**src/rtl/scurve_scan_engine.sv**
```systemverilog
// S-curve threshold scan engine: steps the DAC over a range for one or all channels,
// counts triggers in a CLK_EXT-timed window and streams framed results out.
module scurve_scan_engine #(
  parameter int NCHN        = 64,
  parameter int CHN_W       = 6,
  parameter int DAC_W       = 10,
  parameter int CNT_W       = 16,
  parameter int SETTLE_CYC  = 16,
  parameter int CFG_TIMEOUT = 65535
) (
  input  logic             Clk,
  input  logic             reset,
  input  logic             Test_Start,
  input  logic             Scan_All,
  input  logic [CHN_W-1:0] Single_Chn,
  input  logic             Ctest_or_Input,
  input  logic [1:0]       Trig_Sel,
  input  logic [DAC_W-1:0] DAC_Start,
  input  logic [DAC_W-1:0] DAC_Stop,
  input  logic [DAC_W-1:0] DAC_Step,
  input  logic [CNT_W-1:0] CPT_MAX,
  output logic [NCHN-1:0]  CTest_Chn_Out,
  output logic [DAC_W-1:0] DAC_Out,
  output logic             Param_Load,
  input  logic             Config_Done,
  input  logic             CLK_EXT,
  input  logic             out_trigger0b,
  input  logic             out_trigger1b,
  input  logic             out_trigger2b,
  output logic [15:0]      Data_Out,
  output logic             Data_Valid,
  input  logic             Data_Ready,
  output logic             Busy,
  output logic             Test_Done
);

  typedef enum logic [3:0] {
    S_IDLE, S_HEADER, S_LOAD, S_WAIT_CFG, S_SETTLE, S_COUNT,
    S_EMIT, S_NEXT, S_TRAILER, S_ABORT, S_DONE
  } state_t;

  state_t           state;
  logic             start_d;
  logic             scan_all, ctest;
  logic [1:0]       trig_sel;
  logic [CHN_W-1:0] chn;
  logic [DAC_W-1:0] dac, dac_start, dac_stop, dac_step;
  logic [CNT_W-1:0] cpt_max, win_cnt, trig_cnt;
  logic [31:0]      timer;
  logic [1:0]       emit_idx;

  logic [1:0] ext_sync, t0_sync, t1_sync, t2_sync;
  logic       ext_prev, trig_prev, trig_src;
  logic       ext_evt, trig_evt, start_rise, can_push, more_chn;
  logic [DAC_W:0]  next_dac;
  logic [NCHN-1:0] mask_cur;

  always_ff @(posedge Clk or posedge reset) begin
    if (reset) begin
      ext_sync  <= '0;
      ext_prev  <= 1'b0;
      t0_sync   <= '1;
      t1_sync   <= '1;
      t2_sync   <= '1;
      trig_prev <= 1'b1;
    end else begin
      ext_sync  <= {ext_sync[0], CLK_EXT};
      ext_prev  <= ext_sync[1];
      t0_sync   <= {t0_sync[0], out_trigger0b};
      t1_sync   <= {t1_sync[0], out_trigger1b};
      t2_sync   <= {t2_sync[0], out_trigger2b};
      trig_prev <= trig_src;
    end
  end

  always_comb begin
    trig_src = 1'b1;
    case (trig_sel)
      2'd0:    trig_src = t0_sync[1];
      2'd1:    trig_src = t1_sync[1];
      2'd2:    trig_src = t2_sync[1];
      default: trig_src = t0_sync[1] & t1_sync[1] & t2_sync[1];
    endcase
  end

  assign ext_evt    = ext_sync[1] & ~ext_prev;
  assign trig_evt   = trig_prev & ~trig_src;
  assign start_rise = Test_Start & ~start_d;
  assign can_push   = ~Data_Valid | Data_Ready;
  assign next_dac   = {1'b0, dac} + {1'b0, dac_step};
  assign more_chn   = scan_all && (chn < CHN_W'(NCHN - 1));
  assign mask_cur   = (scan_all || ctest) ? (NCHN'(1) << chn) : '0;

  always_ff @(posedge Clk or posedge reset) begin
    if (reset) begin
      state         <= S_IDLE;
      start_d       <= 1'b0;
      scan_all      <= 1'b0;
      ctest         <= 1'b0;
      trig_sel      <= '0;
      chn           <= '0;
      dac           <= '0;
      dac_start     <= '0;
      dac_stop      <= '0;
      dac_step      <= '0;
      cpt_max       <= '0;
      win_cnt       <= '0;
      trig_cnt      <= '0;
      timer         <= '0;
      emit_idx      <= '0;
      CTest_Chn_Out <= '0;
      DAC_Out       <= '0;
      Param_Load    <= 1'b0;
      Data_Out      <= '0;
      Data_Valid    <= 1'b0;
      Busy          <= 1'b0;
      Test_Done     <= 1'b0;
    end else begin
      start_d    <= Test_Start;
      Param_Load <= 1'b0;
      // A push in an emitting state below overrides this release.
      if (Data_Valid && Data_Ready) Data_Valid <= 1'b0;

      case (state)
        S_IDLE, S_DONE: begin
          if (start_rise) begin
            scan_all  <= Scan_All;
            ctest     <= Ctest_or_Input;
            trig_sel  <= Trig_Sel;
            chn       <= Scan_All ? '0 : Single_Chn;
            dac       <= DAC_Start;
            dac_start <= DAC_Start;
            dac_stop  <= DAC_Stop;
            dac_step  <= (DAC_Step == '0) ? DAC_W'(1) : DAC_Step;
            cpt_max   <= CPT_MAX;
            Test_Done <= 1'b0;
            Busy      <= 1'b1;
            state     <= S_HEADER;
          end
        end
        S_HEADER: if (can_push) begin
          Data_Out   <= 16'hFF45;
          Data_Valid <= 1'b1;
          state      <= (dac_start > dac_stop) ? S_TRAILER : S_LOAD;
        end
        S_LOAD: begin
          DAC_Out       <= dac;
          CTest_Chn_Out <= mask_cur;
          Param_Load    <= 1'b1;
          timer         <= '0;
          state         <= S_WAIT_CFG;
        end
        S_WAIT_CFG: begin
          if (Config_Done) begin
            timer <= '0;
            state <= S_SETTLE;
          end else if (timer == 32'(CFG_TIMEOUT - 1)) begin
            state <= S_ABORT;
          end else begin
            timer <= timer + 32'd1;
          end
        end
        S_SETTLE: begin
          if (timer >= 32'(SETTLE_CYC - 1)) begin
            win_cnt  <= '0;
            trig_cnt <= '0;
            state    <= S_COUNT;
          end else begin
            timer <= timer + 32'd1;
          end
        end
        S_COUNT: begin
          if (win_cnt == cpt_max) begin
            emit_idx <= '0;
            state    <= S_EMIT;
          end else begin
            if (ext_evt) win_cnt <= win_cnt + CNT_W'(1);
            if (trig_evt && trig_cnt != '1) trig_cnt <= trig_cnt + CNT_W'(1);
          end
        end
        S_EMIT: if (can_push) begin
          Data_Valid <= 1'b1;
          case (emit_idx)
            2'd0:    Data_Out <= 16'(chn);
            2'd1:    Data_Out <= 16'(dac);
            default: Data_Out <= 16'(trig_cnt);
          endcase
          if (emit_idx == 2'd2) state <= S_NEXT;
          else emit_idx <= emit_idx + 2'd1;
        end
        S_NEXT: begin
          // Carry out of the DAC_W+1 bit sum means the code would wrap: end of range.
          if (!next_dac[DAC_W] && next_dac[DAC_W-1:0] <= dac_stop) begin
            dac   <= next_dac[DAC_W-1:0];
            state <= S_LOAD;
          end else if (more_chn) begin
            chn   <= chn + CHN_W'(1);
            dac   <= dac_start;
            state <= S_LOAD;
          end else begin
            state <= S_TRAILER;
          end
        end
        S_TRAILER, S_ABORT: if (can_push) begin
          Data_Out      <= (state == S_TRAILER) ? 16'hFF46 : 16'hFFEE;
          Data_Valid    <= 1'b1;
          Busy          <= 1'b0;
          Test_Done     <= 1'b1;
          CTest_Chn_Out <= '0;
          state         <= S_DONE;
        end
        default: state <= S_IDLE;
      endcase
    end
  end

endmodule

```
**config.mk**
```make
export PLATFORM = ihp-sg13g2
export DESIGN_NAME = scurve_scan_engine
export DESIGN_NICKNAME = d
export VERILOG_FILES = /design/src/rtl/scurve_scan_engine.sv
export SDC_FILE = /design/constraint.sdc
export NUM_CORES = 1
export LEC_CHECK = 0
export BUFFER_PORTS_ARGS = -buffer_cell sg13g2_buf_2
export CAP_MARGIN = 20
export CORE_AREA = 18 18 197 288
export CTS_CLUSTER_DIAMETER = 120
export DETAILED_ROUTE_END_ITERATION = 10
export DIE_AREA = 0 0 215 306
export PLACE_DENSITY = 0.68
export SLEW_MARGIN = 20
export SYNTH_ARGS = -nofsm -noshare
export SYNTH_HDL_FRONTEND = slang
export SYNTH_SLANG_ARGS = --single-unit
```
**constraint.sdc**
```tcl
create_clock -name Clk -period 7.3 [get_ports Clk]
set_input_delay 1.095 -clock Clk [delete_from_list [all_inputs] [get_ports Clk]]
set_output_delay 1.095 -clock Clk [all_outputs]
set_load 0.1 [all_outputs]
```
==> results.md, run 1 <==
* Outcome: complete, no violations
* Layout Skew at 0.00571 ns
* Reg2Reg Setup Slack at 4.44 ns
* Netlist Area Pre-Place at 0.0221 mm²
* Initial antenna violation count at 0
* Max-fanout violation count at 0
* Initial DRC Count at 637
* RSZ-0062 raised after global routing: false
* Hold path cells at 0
* Min Tclk post-route at 2.86 ns
* Worst Path Required at 7.47 ns
* Worst Hold Path EP: t1_sync[1]$_DFF_PP1_
* Post-synth top area share at 53.4%
* Dpl hpwl at 34.9 mm
* Fin cells at 1,517
* Via count at 9,832
* Switching portion of total power at 30.5%
* Clk slew on worst S/H paths at 0.03 ns
* Num ports at 159
* Total wire length at 43.7 mm
* Synth warnings at 1
* Clk sinks at 241
* Stages on worst setup path at 15
* Int Power at 3.41 mW
* FMAX at 0.350 GHz
* Flops & latches, synth at 241
* CTS tree: built
* Crit path kind: reg -> reg
* # resized after CTS at 0
* Max Cap Violations at 0
* GRT Overall Usage at 8.64%
* Cell seen most often among critical-path stages: o21ai_1
* Die area at 0.0658 mm²
* Crit. End Element: flip-flop
* Final hold viol count at 0
* Final Cycle Share at 39.1%
* Post-synth top area cell: dfrbpq_1
* First-pass GRT wire length at 66.3 mm
* Overall die width at 215 µm
* CP peak stage delay at 0.29 ns
* Clock power frac at 23.0%
* Switching power at 1.50 mW
* Sequential fraction of the synthesis area at 53.4%
* Hold Crit Start: t1_sync[0]$_DFF_PP1_
* Vias in the first global route at 9,561
* Post-place setup slack at 4.21 ns
* Largest cells by area after synthesis: dfrbpq_1, o21ai_1, nand2_1
* Placer congestion estimate at 0.481
* Relative slew slack at 76.3%
* Cts hold-fix bufs at 0
* P_leak at 1580 nW
* Worst setup SP type: flip-flop
* Avg Cell Area, Syn at 16.8 µm²
* Maximum fanout along the worst path at 8
* Commonest cells in the netlist: dfrbpq_1, o21ai_1, nand2_1
* WL per Instance at 28.8 µm
* Clock buffer count from CTS at 40
* Initial core utilization at 46.1%
* Reg power frac at 47.7%
* Root buffer cell: buf_8
* Gate power share at 29.3%
* Arr. time, crit path at 3.02 ns
* Rows at 71
* Remaining DRCs at 0
* VDD IR-drop max at 0.00526 V
* Total gr overflow at 0
* Tap Cells at 0
* CP bufs+invs at 3
* Pins Over Slew Limit at 0
* Critical path cell sequence: buf_1 -> nor3_1 -> o21ai_1 -> o21ai_1 -> a221oi_1 -> or2_1 -> a221oi_1 -> xnor2_1 -> nor3_1 -> a21oi_2 -> buf_1 -> a21oi_2 -> o21ai_1 -> buf_1 -> o21ai_1
* Design Power at 4.91 mW
* Worst-Skew Late Latency at 0.30 ns
* Distinct cells, synth at 37
* Cells on worst reg2reg path at 15
* CP max-delay cell: xnor2_1
* Largest net degree at the start of global routing at 9
* DP Cell Count at 1,474
* Fillcell total at 2,631
* Htree depth at 3
* # diodes at 0
* Final setup margin at 4.44 ns
* Worst hold path class: reg -> reg
* Pre-Repair DR Iteration Count at 4
* Final setup viols at 0
* Worst r2r src: dac[2]$_DFFE_PP0P_
* Port bufs at 158
* Post-Synthesis Cells at 1,314
* Layout area overhead at 13.5%
* Antenna-violating nets left at 0
* Syn_nets at 1,379
* Max Buffers Root-to-Sink at 3
* Post-CTS setup buffer count at 0
* Die H at 306 µm
* Setup_tns at 0 ns
* Vias per cell at 6.48
* FF-to-FF End: dac[4]$_DFFE_PP0P_
* Power per standard cell area at 196 mW/mm²
* Share of post-route cells with drive strength above 1 at 13.9%
* Ys flop type: dfrbpq_1
* Pin slew with the least headroom to its limit at 0.595 ns
* Most common cell in the netlist: dfrbpq_1
* Core region area at 0.0479 mm²
* CP top delay family: compound AO/OA/AOI/OAI gates
* Post-layout nets at 1,581
==> flip-flops by register name, summed over array words and instances (netlist names), 10 cells and up <==
name	cells
CTest_Chn_Out	64
DAC_Out	10
Data_Out	16
cpt_max	16
dac	10
dac_start	10
dac_step	10
dac_stop	10
timer	32
trig_cnt	16
win_cnt	16
==> worst max path at each step <==
stage | from | endpoint | slack (ns)
floorplan | reset | Busy$_DFFE_PP0P_ | 1.92
global placement | reset | CTest_Chn_Out[28]$_DFFE_PP0P_ | 4.26
detailed placement | reset | CTest_Chn_Out[48]$_DFFE_PP0P_ | 4.21
CTS | dac[2]$_DFFE_PP0P_ | dac[0]$_DFFE_PP0P_ | 4.46
global route | dac[2]$_DFFE_PP0P_ | dac[3]$_DFFE_PP0P_ | 4.17
finish | dac[2]$_DFFE_PP0P_ | dac[4]$_DFFE_PP0P_ | 4.44
==> worst reg2reg max path: stages (launching register included) <==
cell and delay, ns:
dfrbpq_1 0.17, buf_1 0.14, nor3_1 0.16, o21ai_1 0.10, o21ai_1 0.22, a221oi_1 0.18
or2_1 0.17, a221oi_1 0.20, xnor2_1 0.29, nor3_1 0.11, a21oi_2 0.14, buf_1 0.21
a21oi_2 0.11, o21ai_1 0.21, buf_1 0.22, o21ai_1 0.09
==> cell families after synthesis <==
family / synth area share, %
XOR/XNOR: 4.40
AND/OR/NAND/NOR: 18.7
AO/OA/AOI/OAI: 13.3
multiplexers: 4.69
flip-flops: 53.4
buffers and inverters: 5.45
==> power groups by stage <==
stage | Sequential [mW] | Clock [mW] | Combinational, mW
after floorplan | 2.53 | 0 | 1.00
after global placement | 2.35 | 0 | 1.41
after detailed placement | 2.35 | 0 | 1.43
after CTS | 2.34 | 1.14 | 1.44
after global routing | 2.37 | 1.19 | 1.56
final | 2.34 | 1.13 | 1.44
==> per-layer routing <==
metal | wire length [µm] | up-vias | global-route usage [%]
Metal1 | - | 5063 | -
Metal2 | 24300 | 4485 | 23.6
Metal3 | 17200 | 284 | 11.8
Metal4 | 2080 | 0 | 0.289
Metal5 | 0 | - | 0
==> stage by stage <==
stage          hold slack, ns  util, %  cell area (µm²)
5_1_grt                 0.192     52.3            25100
2_1_floorplan           0.184        -            22100
3_5_place_dp            0.184     48.8            23400
6_report                0.190     52.3            25100
3_3_place_gp            0.184     48.8            23400
4_1_cts                 0.191     52.3            25100
==> layout by cell type, fill, tap and decap left out, drive strengths merged, types with 22 or more instances in the layout <==
master and instances:
a21oi 79, o21ai 174, dfrbpq 241, xor2 22, mux2 57, xnor2 45, and2 31, inv 54
nor2 113, buf 303, nor2b 33, nand3 32, nand2b 22, a221oi 22, nand2 172
==> final cells by class <==
class	instances	area, µm²	area share [%]
clock buffer	42	1710	6.81
clock inverter	1	5.44	0.0217
inverter	53	288	1.15
multi-input combinational	919	9100	36.3
sequential	241	11800	47.1
timing repair buffer	261	2180	8.69
Power figures use the tool's default switching activity.
==> run 2: changes to the inputs <==
--- a/config.mk
+++ b/config.mk
@@ -5,12 +5,13 @@
 export SDC_FILE = /design/constraint.sdc
 export NUM_CORES = 1
 export LEC_CHECK = 0
+export ABC_AREA = 1
 export BUFFER_PORTS_ARGS = -buffer_cell sg13g2_buf_2
 export CAP_MARGIN = 20
-export CORE_AREA = 18 18 197 288
+export CORE_AREA = 18 18 195 286
 export CTS_CLUSTER_DIAMETER = 120
 export DETAILED_ROUTE_END_ITERATION = 10
-export DIE_AREA = 0 0 215 306
+export DIE_AREA = 0 0 213 304
 export PLACE_DENSITY = 0.68
 export SLEW_MARGIN = 20
 export SYNTH_ARGS = -nofsm -noshare
==> constraint.sdc (replaced) <==
create_clock -name Clk -period 2.7 [get_ports Clk]
set_input_delay 0.405 -clock Clk [delete_from_list [all_inputs] [get_ports Clk]]
set_output_delay 0.405 -clock Clk [all_outputs]
set_load 0.1 [all_outputs]
==> results.md, run 2 <==
* Dpl hpwl at 36.3 mm (+4.2%)
* Worst Path Required at 2.86 ns (-4.61 ns)
* Power per standard cell area at 544 mW/mm² (+180%)
* Metal3 Usage GRT at 12.7% (+0.94 points)
* DP Area at 0.0234 mm² (+0.33%)
* Netlist Area Pre-Place at 0.0217 mm² (-1.7%)
* CP max-delay cell: dfrbpq_1
* Post-Synthesis Cells at 1,396 (+6.2%)
* Total wire length at 45.0 mm (+3.1%)
* Final Cycle Share at 91.5% (+52 points)
* Commonest cells in the netlist: dfrbpq_1, nand2_1, inv_1
* WL per Instance at 27.3 µm (-5.2%)
* CTS tree: built
* Largest net degree at the start of global routing at 9 (unchanged)
* Initial antenna violation count at 0 (unchanged)
* Initial DRC Count at 626 (-1.7%)
* Relative slew slack at 84.6% (+8.3 points)
* Total gr overflow at 0 (unchanged)
* Hold Crit Start: t1_sync[0]$_DFF_PP1_
* Min Tclk post-route at 2.47 ns (-0.385 ns)
* DP Cell Count at 1,605 (+8.9%)
* Commonest non-fill, non-tap cells in the layout: dfrbpq_1, nand2_1, inv_1
* GRT Overall Usage at 8.99% (+0.35 points)
* Largest cells by area after synthesis: dfrbpq_1, nand2_1, nor2_1
* Largest Register: CTest_Chn_Out
* Setup_tns at 0 ns (unchanged)
* Final setup viols at 0 (unchanged)
* Remaining DRCs at 0 (unchanged)
* RSZ-0062 raised after global routing: false
* Flops & latches, synth at 241 (unchanged)
* Die area at 0.0648 mm² (-1.6%)
* Crit. End Element: flip-flop
* Reg2Reg Setup Slack at 0.23 ns (-4.21 ns)
* Final setup margin at 0.229 ns (-4.21 ns)
* VDD IR-drop max at 0.0269 V (+410%)
* Clk slew on worst S/H paths at 0.03 ns (about the same)
* Root buffer cell: buf_8
* Final instance area at 0.0252 mm² (+0.36%)
* GRT Max-Usage Layer: Metal2
* Cells on worst reg2reg path at 30 (+15)
* Arr. time, crit path at 2.63 ns (-0.39 ns)
* # diodes at 0 (unchanged)
* Overall die width at 213 µm (-0.93%)
* Fin cells at 1,649 (+8.7%)
* Rows at 70 (-1.4%)
* Vias in the first global route at 9,993 (+4.5%)
* Post-synth top area share at 54.4% (+0.95 points)
* Via count at 10,200 (+3.9%)
* Post-synth top area cell: dfrbpq_1
* GR Metal4 Demand/Resource at 0.281% (-0.0079 points)
* Die H at 304 µm (-0.65%)
* FMAX at 0.405 GHz (+16%)
* P_leak at 1480 nW (-6.1%)
* Max-fanout violation count at 0 (unchanged)
* Placer congestion estimate at 0.490 (+1.8%)
* First-pass GRT wire length at 68.4 mm (+3.1%)
* Port bufs at 158 (unchanged)
* Clock buffer count from CTS at 40 (unchanged)
* Pre-Repair DR Iteration Count at 4 (unchanged)
* Max Buffers Root-to-Sink at 3 (unchanged)
* Num ports at 159 (unchanged)
* Maximum fanout along the worst path at 8 (unchanged)
* Commonest non-fill, non-tap cell in the layout: dfrbpq_1
* Post-place setup slack at 0.187 ns (-4.03 ns)
* Post-layout nets at 1,713 (+8.3%)
* Initial core utilization at 46.5% (+0.34 points)
* Fillcell total at 2,631 (unchanged)
* Max Cap Violations at 0 (unchanged)
* Share of post-route cells with drive strength above 1 at 17.0% (+3.1 points)
* Cts hold-fix bufs at 0 (unchanged)
* Htree depth at 3 (unchanged)
* FF-to-FF End: trig_cnt[7]$_DFFE_PP0P_
* CP peak stage delay at 0.22 ns (-0.07 ns)
* Distinct cells, synth at 33 (-11%)
* Pins Over Slew Limit at 0 (unchanged)
* Sequential fraction of the synthesis area at 54.4% (+0.95 points)
* Crit path kind: reg -> reg
* Worst Hold Path EP: t1_sync[1]$_DFF_PP1_
* Antenna-violating nets left at 0 (unchanged)
* Worst setup SP type: flip-flop
* Final hold viol count at 0 (unchanged)
* Worst-Skew Late Latency at 0.29 ns (about the same)
* Tap Cells at 0 (unchanged)
* Hold path cells at 0 (unchanged)
* Cell seen most often among critical-path stages: nor2_2
* Syn_nets at 1,461 (+5.9%)
* Max reg flops at 64 (unchanged)
* Synth warnings at 1 (unchanged)
* CP top delay family: simple AND/OR/NAND/NOR gates
* Avg Cell Area, Syn at 15.6 µm² (-7.5%)
* CP bufs+invs at 13 (+10)
* Clk sinks at 241 (unchanged)
* Global Route Metal2 Usage at 24.1% (+0.48 points)
* Core region area at 0.0467 mm² (-2.5%)
* Layout Skew at 0.00771 ns (+0.00200 ns)
* Vias per cell at 6.20 (-4.4%)
* Worst hold path class: reg -> reg
* Ys flop type: dfrbpq_1
* Pin slew with the least headroom to its limit at 0.386 ns (-0.209 ns)
* Most common cell in the netlist: dfrbpq_1
* Top flop regs: CTest_Chn_Out x64, timer x32
* Outcome: complete, no violations
* Layout area overhead at 15.9%
* Worst r2r src: trig_cnt[0]$_DFFE_PP0P_
[run 2: cell types whose count changed after synthesis, moves of 23 or more]
cell	previous run	this run
nand3_1	32	55
nand2_1	171	221
inv_1	53	177
xnor2_1	45	10
and2_1	31	4
nor2_1	111	151
nor3_1	19	44
o21ai_1	174	119
mux2_1	56	31
buf_1	77	45
[run 2: how the worst max path moves through the flow]
stage / from / end / depth (start not counted)
after floorplan: reset / Busy$_DFFE_PP0P_ / 1
after global placement: trig_cnt[0]$_DFFE_PP0P_ / trig_cnt[8]$_DFFE_PP0P_ / 30
after detailed placement: trig_cnt[0]$_DFFE_PP0P_ / trig_cnt[7]$_DFFE_PP0P_ / 30
after CTS: trig_cnt[0]$_DFFE_PP0P_ / trig_cnt[7]$_DFFE_PP0P_ / 30
after global routing: dac[0]$_DFFE_PP0P_ / chn[3]$_DFFE_PP0P_ / 24
final: trig_cnt[0]$_DFFE_PP0P_ / trig_cnt[7]$_DFFE_PP0P_ / 30
[run 2: where the power goes]
part / internal [mW] / total, mW / switching [mW]
sequential: 5.93 / 6.39 / 0.453
combinational: 1.26 / 4.26 / 3.00
clock: 2.02 / 3.05 / 1.03
total: 9.21 / 13.7 / 4.49
[run 2: timing repair]
| item | in CTS | in global routing |
|---|---|---|
| setup buffers | 0 | 1 |
| gates resized for setup | 0 | 2 |
| setup endpoints to repair | 0 | 7 |
| hold endpoints to repair | 0 | 0 |
[run 2: metrics by stage]
| stage | hold WS (ns) | utilization, % | total power, mW |
|---|---|---|---|
| 6_report | 0.191 | 53.9 | 13.7 |
| 3_5_place_dp | 0.184 | 50.2 | 10.7 |
| 2_1_floorplan | 0.184 | - | 9.60 |
| 3_3_place_gp | 0.185 | 50.2 | 10.6 |
| 5_1_grt | 0.165 | 53.9 | 14.3 |
| 4_1_cts | 0.182 | 53.8 | 13.7 |
[run 2: cells by family (layout without fill, tap and decap cells)]
| family | after synthesis | in the layout | synth area share, % |
|---|---|---|---|
| flip-flops | 241 | 241 | 54.4 |
| buffers and inverters | 251 | 504 | 7.45 |
| AO/OA/AOI/OAI | 252 | 252 | 11.1 |
| XOR/XNOR | 22 | 22 | 1.47 |
| AND/OR/NAND/NOR | 599 | 599 | 23.0 |
| multiplexers | 31 | 31 | 2.59 |
[run 2: cell type report]
type	instances	area (µm²)	share of cell area (%)
multi-input cells	904	8300	33.0
inverters	197	1120	4.47
clock buffers	42	1710	6.79
clock inverters	1	5.44	0.0216
flip-flops and latches	241	11800	46.9
repair buffers	264	2230	8.86
[run 2: metal layers]
metal	part of all wire, %	vias up	wire length (µm)
Metal1	-	5283	-
Metal2	55	4678	24900
Metal5	0	-	0
Metal4	4.3	0	1950
Metal3	40	259	18200
[run 2: worst register-to-register path: cells and delay by family, from the launching register on]
family          cells  stage delay (ns)
simple gates       14             1.08
buf+inv            13             0.72
compound gates      3             0.32
flops               1             0.22
==> run 3: changes to the inputs <==
--- a/config.mk
+++ b/config.mk
@@ -17,3 +17,4 @@
 export SYNTH_ARGS = -nofsm -noshare
 export SYNTH_HDL_FRONTEND = slang
 export SYNTH_SLANG_ARGS = --single-unit
+export TNS_END_PERCENT = 50
==> constraint.sdc (replaced) <==
create_clock -name Clk -period 2.7 [get_ports Clk]
set_input_delay 0.27 -clock Clk [delete_from_list [all_inputs] [get_ports Clk]]
set_output_delay 0.27 -clock Clk [all_outputs]
set_load 0.1 [all_outputs]
==> results.md, run 3 (synthesis results as in run 2) <==
* Largest Register: CTest_Chn_Out
* Max reg flops at 64 (unchanged)
* Worst Path Required at 2.86 ns (about the same)
* GRT Overall Usage at 9.10% (+0.11 points)
* Metal2 WL at 25.3 mm (+1.8%)
* Overall die width at 213 µm (unchanged)
* Total gr overflow at 0 (unchanged)
* Fillcell total at 2,656 (+0.95%)
* CP peak stage delay at 0.26 ns (+0.04 ns)
* Commonest non-fill, non-tap cells in the layout: dfrbpq_1, nand2_1, inv_1
* Gate power share at 31.1% (about the same)
* Total wire length at 45.3 mm (+0.56%)
* Initial DRC Count at 752 (+20%)
* Power per standard cell area at 547 mW/mm² (+0.46%)
* Via count at 10,300 (+1.0%)
* DR WL Metal3 at 18.2 mm (+0.18%)
* CP top delay family: simple AND/OR/NAND/NOR gates
* VDD IR-drop max at 0.0193 V (-28%)
* Layout Skew at 0.00768 ns (-0.0000340 ns)
* Largest net degree at the start of global routing at 9 (unchanged)
* Top flop regs: CTest_Chn_Out x64, timer x32
* CP bufs+invs at 2 (-11)
* Clk sinks at 241 (unchanged)
* Worst Hold Slack at 0.0634 ns (-0.127 ns)
* Htree depth at 3 (unchanged)
* Cell seen most often among critical-path stages: nand2_2
* # diodes at 0 (unchanged)
* RSZ-0062 raised after global routing: false
* Core region area at 0.0467 mm² (unchanged)
* Max-fanout violation count at 0 (unchanged)
* Cts hold-fix bufs at 0 (unchanged)
* Final Cycle Share at 90.8% (-0.71 points)
* Switching power at 4.54 mW (+1.2%)
* Switching portion of total power at 33.0% (+0.29 points)
* Worst setup SP type: flip-flop
* Design Power at 13.7 mW (+0.32%)
* First-pass GRT wire length at 69.1 mm (+1.1%)
* Die H at 304 µm (unchanged)
* Tap Cells at 0 (unchanged)
* Initial core utilization at 46.5% (unchanged)
* Max Cap Violations at 0 (unchanged)
* Clock power frac at 22.4% (about the same)
* Remaining DRCs at 0 (unchanged)
* Crit. End Element: flip-flop
* Post-place setup slack at 0.257 ns (+0.0691 ns)
* Rows at 70 (unchanged)
* Port bufs at 158 (unchanged)
* Outcome: complete, no violations
* Placer congestion estimate at 0.491 (+0.25%)
* Relative slew slack at 84.9% (+0.25 points)
* Int Power at 9.20 mW (-0.11%)
* Clk slew on worst S/H paths at 0.02 ns (about the same)
* Min Tclk post-route at 2.45 ns (-0.0191 ns)
* Antenna-violating nets left at 0 (unchanged)
* CP max-delay cell: dfrbpq_1
* Pin slew with the least headroom to its limit at 0.380 ns (-0.00616 ns)
* Final setup viols at 0 (unchanged)
* Maximum fanout along the worst path at 8 (unchanged)
* Num ports at 159 (unchanged)
* Pins Over Slew Limit at 0 (unchanged)
* FMAX at 0.408 GHz (+0.78%)
* Final setup margin at 0.248 ns (+0.0191 ns)
* Setup_tns at 0 ns (unchanged)
* Max Buffers Root-to-Sink at 3 (unchanged)
* Crit path kind: reg -> reg
* Final hold viol count at 0 (unchanged)
* Clock buffer count from CTS at 40 (unchanged)
* Worst-Skew Late Latency at 0.29 ns (about the same)
* Post-layout nets at 1,711 (-0.12%)
* P_leak at 1480 nW (-0.22%)
* Initial antenna violation count at 0 (unchanged)
* WL per Instance at 27.5 µm (+0.69%)
* Vias per cell at 6.27 (+1.1%)
* Share of post-route cells with drive strength above 1 at 17.1% (+0.021 points)
* Dpl hpwl at 36.1 mm (-0.73%)
* Reg power frac at 46.5% (about the same)
* Commonest non-fill, non-tap cell in the layout: dfrbpq_1
* Pre-Repair DR Iteration Count at 5 (+1)
* CTS tree: built
* Die area at 0.0648 mm² (unchanged)
* Layout area overhead at 15.8%
* Arr. time, crit path at 2.61 ns (-0.02 ns)
* Metal4 wire len at 1.73 mm (-11%)
* Worst hold path class: in -> reg
* Critical path cell sequence: nand2_2 -> o21ai_1 -> nand2b_2 -> nand2_1 -> nand2_2 -> nand2_2 -> nand2_2 -> nand2_1 -> nand2_2 -> nand2_2 -> nand2_2 -> nand2_2 -> nand2_2 -> nand2_1 -> xnor2_1 -> nand2_1 -> nand2_1 -> nand3_1 -> nand3_1 -> inv_4 -> a21oi_2 -> buf_1 -> nand2_1 -> o21ai_1
* Root buffer cell: buf_8
* Vias in the first global route at 10,100 (+1.1%)
-- run 3: worst reg2reg max path: stages (launching register included) --
cell	delay [ns]
dfrbpq_1	0.26
nand2_2	0.10
o21ai_1	0.17
nand2b_2	0.09
nand2_1	0.05
nand2_2	0.07
nand2_2	0.04
nand2_2	0.05
nand2_1	0.05
nand2_2	0.07
nand2_2	0.04
nand2_2	0.07
nand2_2	0.05
nand2_2	0.06
nand2_1	0.05
xnor2_1	0.10
nand2_1	0.07
nand2_1	0.04
nand3_1	0.18
nand3_1	0.16
inv_4	0.07
a21oi_2	0.13
buf_1	0.19
nand2_1	0.08
o21ai_1	0.06
-- run 3: layout make-up --
cell class | count | area (µm²) | share of cell area, %
multi-input cells | 904 | 8300 | 33.0
clock buffers | 42 | 1710 | 6.80
flip-flops and latches | 241 | 11800 | 47.0
inverters | 197 | 1120 | 4.47
repair buffers | 262 | 2200 | 8.74
clock inverters | 1 | 5.44 | 0.0216
-- run 3: worst paths after layout --
path,startpoint,endpoint,slack [ns],cells past startpoint
worst max register to register,dac[0]$_DFFE_PP0P_,chn[2]$_DFFE_PP0P_,0.25,24
min in group asynchronous,reset,ext_sync[0]$_DFF_PP0_,0.35,3
worst min-delay path,CLK_EXT,ext_sync[0]$_DFF_PP0_,0.06,1
max in group asynchronous,reset,CTest_Chn_Out[42]$_DFFE_PP0P_,1.58,6
worst min register to register,t2_sync[0]$_DFF_PP1_,t2_sync[1]$_DFF_PP1_,0.19,0
worst max-delay path,dac[0]$_DFFE_PP0P_,chn[2]$_DFFE_PP0P_,0.25,24
-- run 3: timing repair --
action	in CTS	in global routing
hold endpoints to repair	0	0
resized for setup	0	2
setup buffers	0	1
setup endpoints to repair	0	7
-- run 3: metrics by stage --
step | area, µm² | util (%) | cells
6_report | 25100 | 53.8 | 1647
5_1_grt | 25100 | 53.8 | 1647
4_1_cts | 25100 | 53.8 | 1646
3_5_place_dp | 23400 | 50.1 | 1603
3_3_place_gp | 23400 | 50.1 | 1603
2_1_floorplan | 21700 | - | 1396
-- run 3: metal layers --
| metal | share of wire [%] | global-route usage, % |
|---|---|---|
| Metal2 | 56 | 24.5 |
| Metal3 | 40 | 12.9 |
| Metal4 | 3.8 | 0.127 |
| Metal5 | 0.0088 | 0 |
-- run 3: power by group through the flow --
stage               combinational [mW]  clock, mW  sequential [mW]
CTS                               4.26       3.10             6.39
finish                            4.28       3.08             6.39
global placement                  4.18          0             6.41
detailed placement                4.24          0             6.43
floorplan                         2.46          0             7.14
global route                      4.67       3.23             6.46
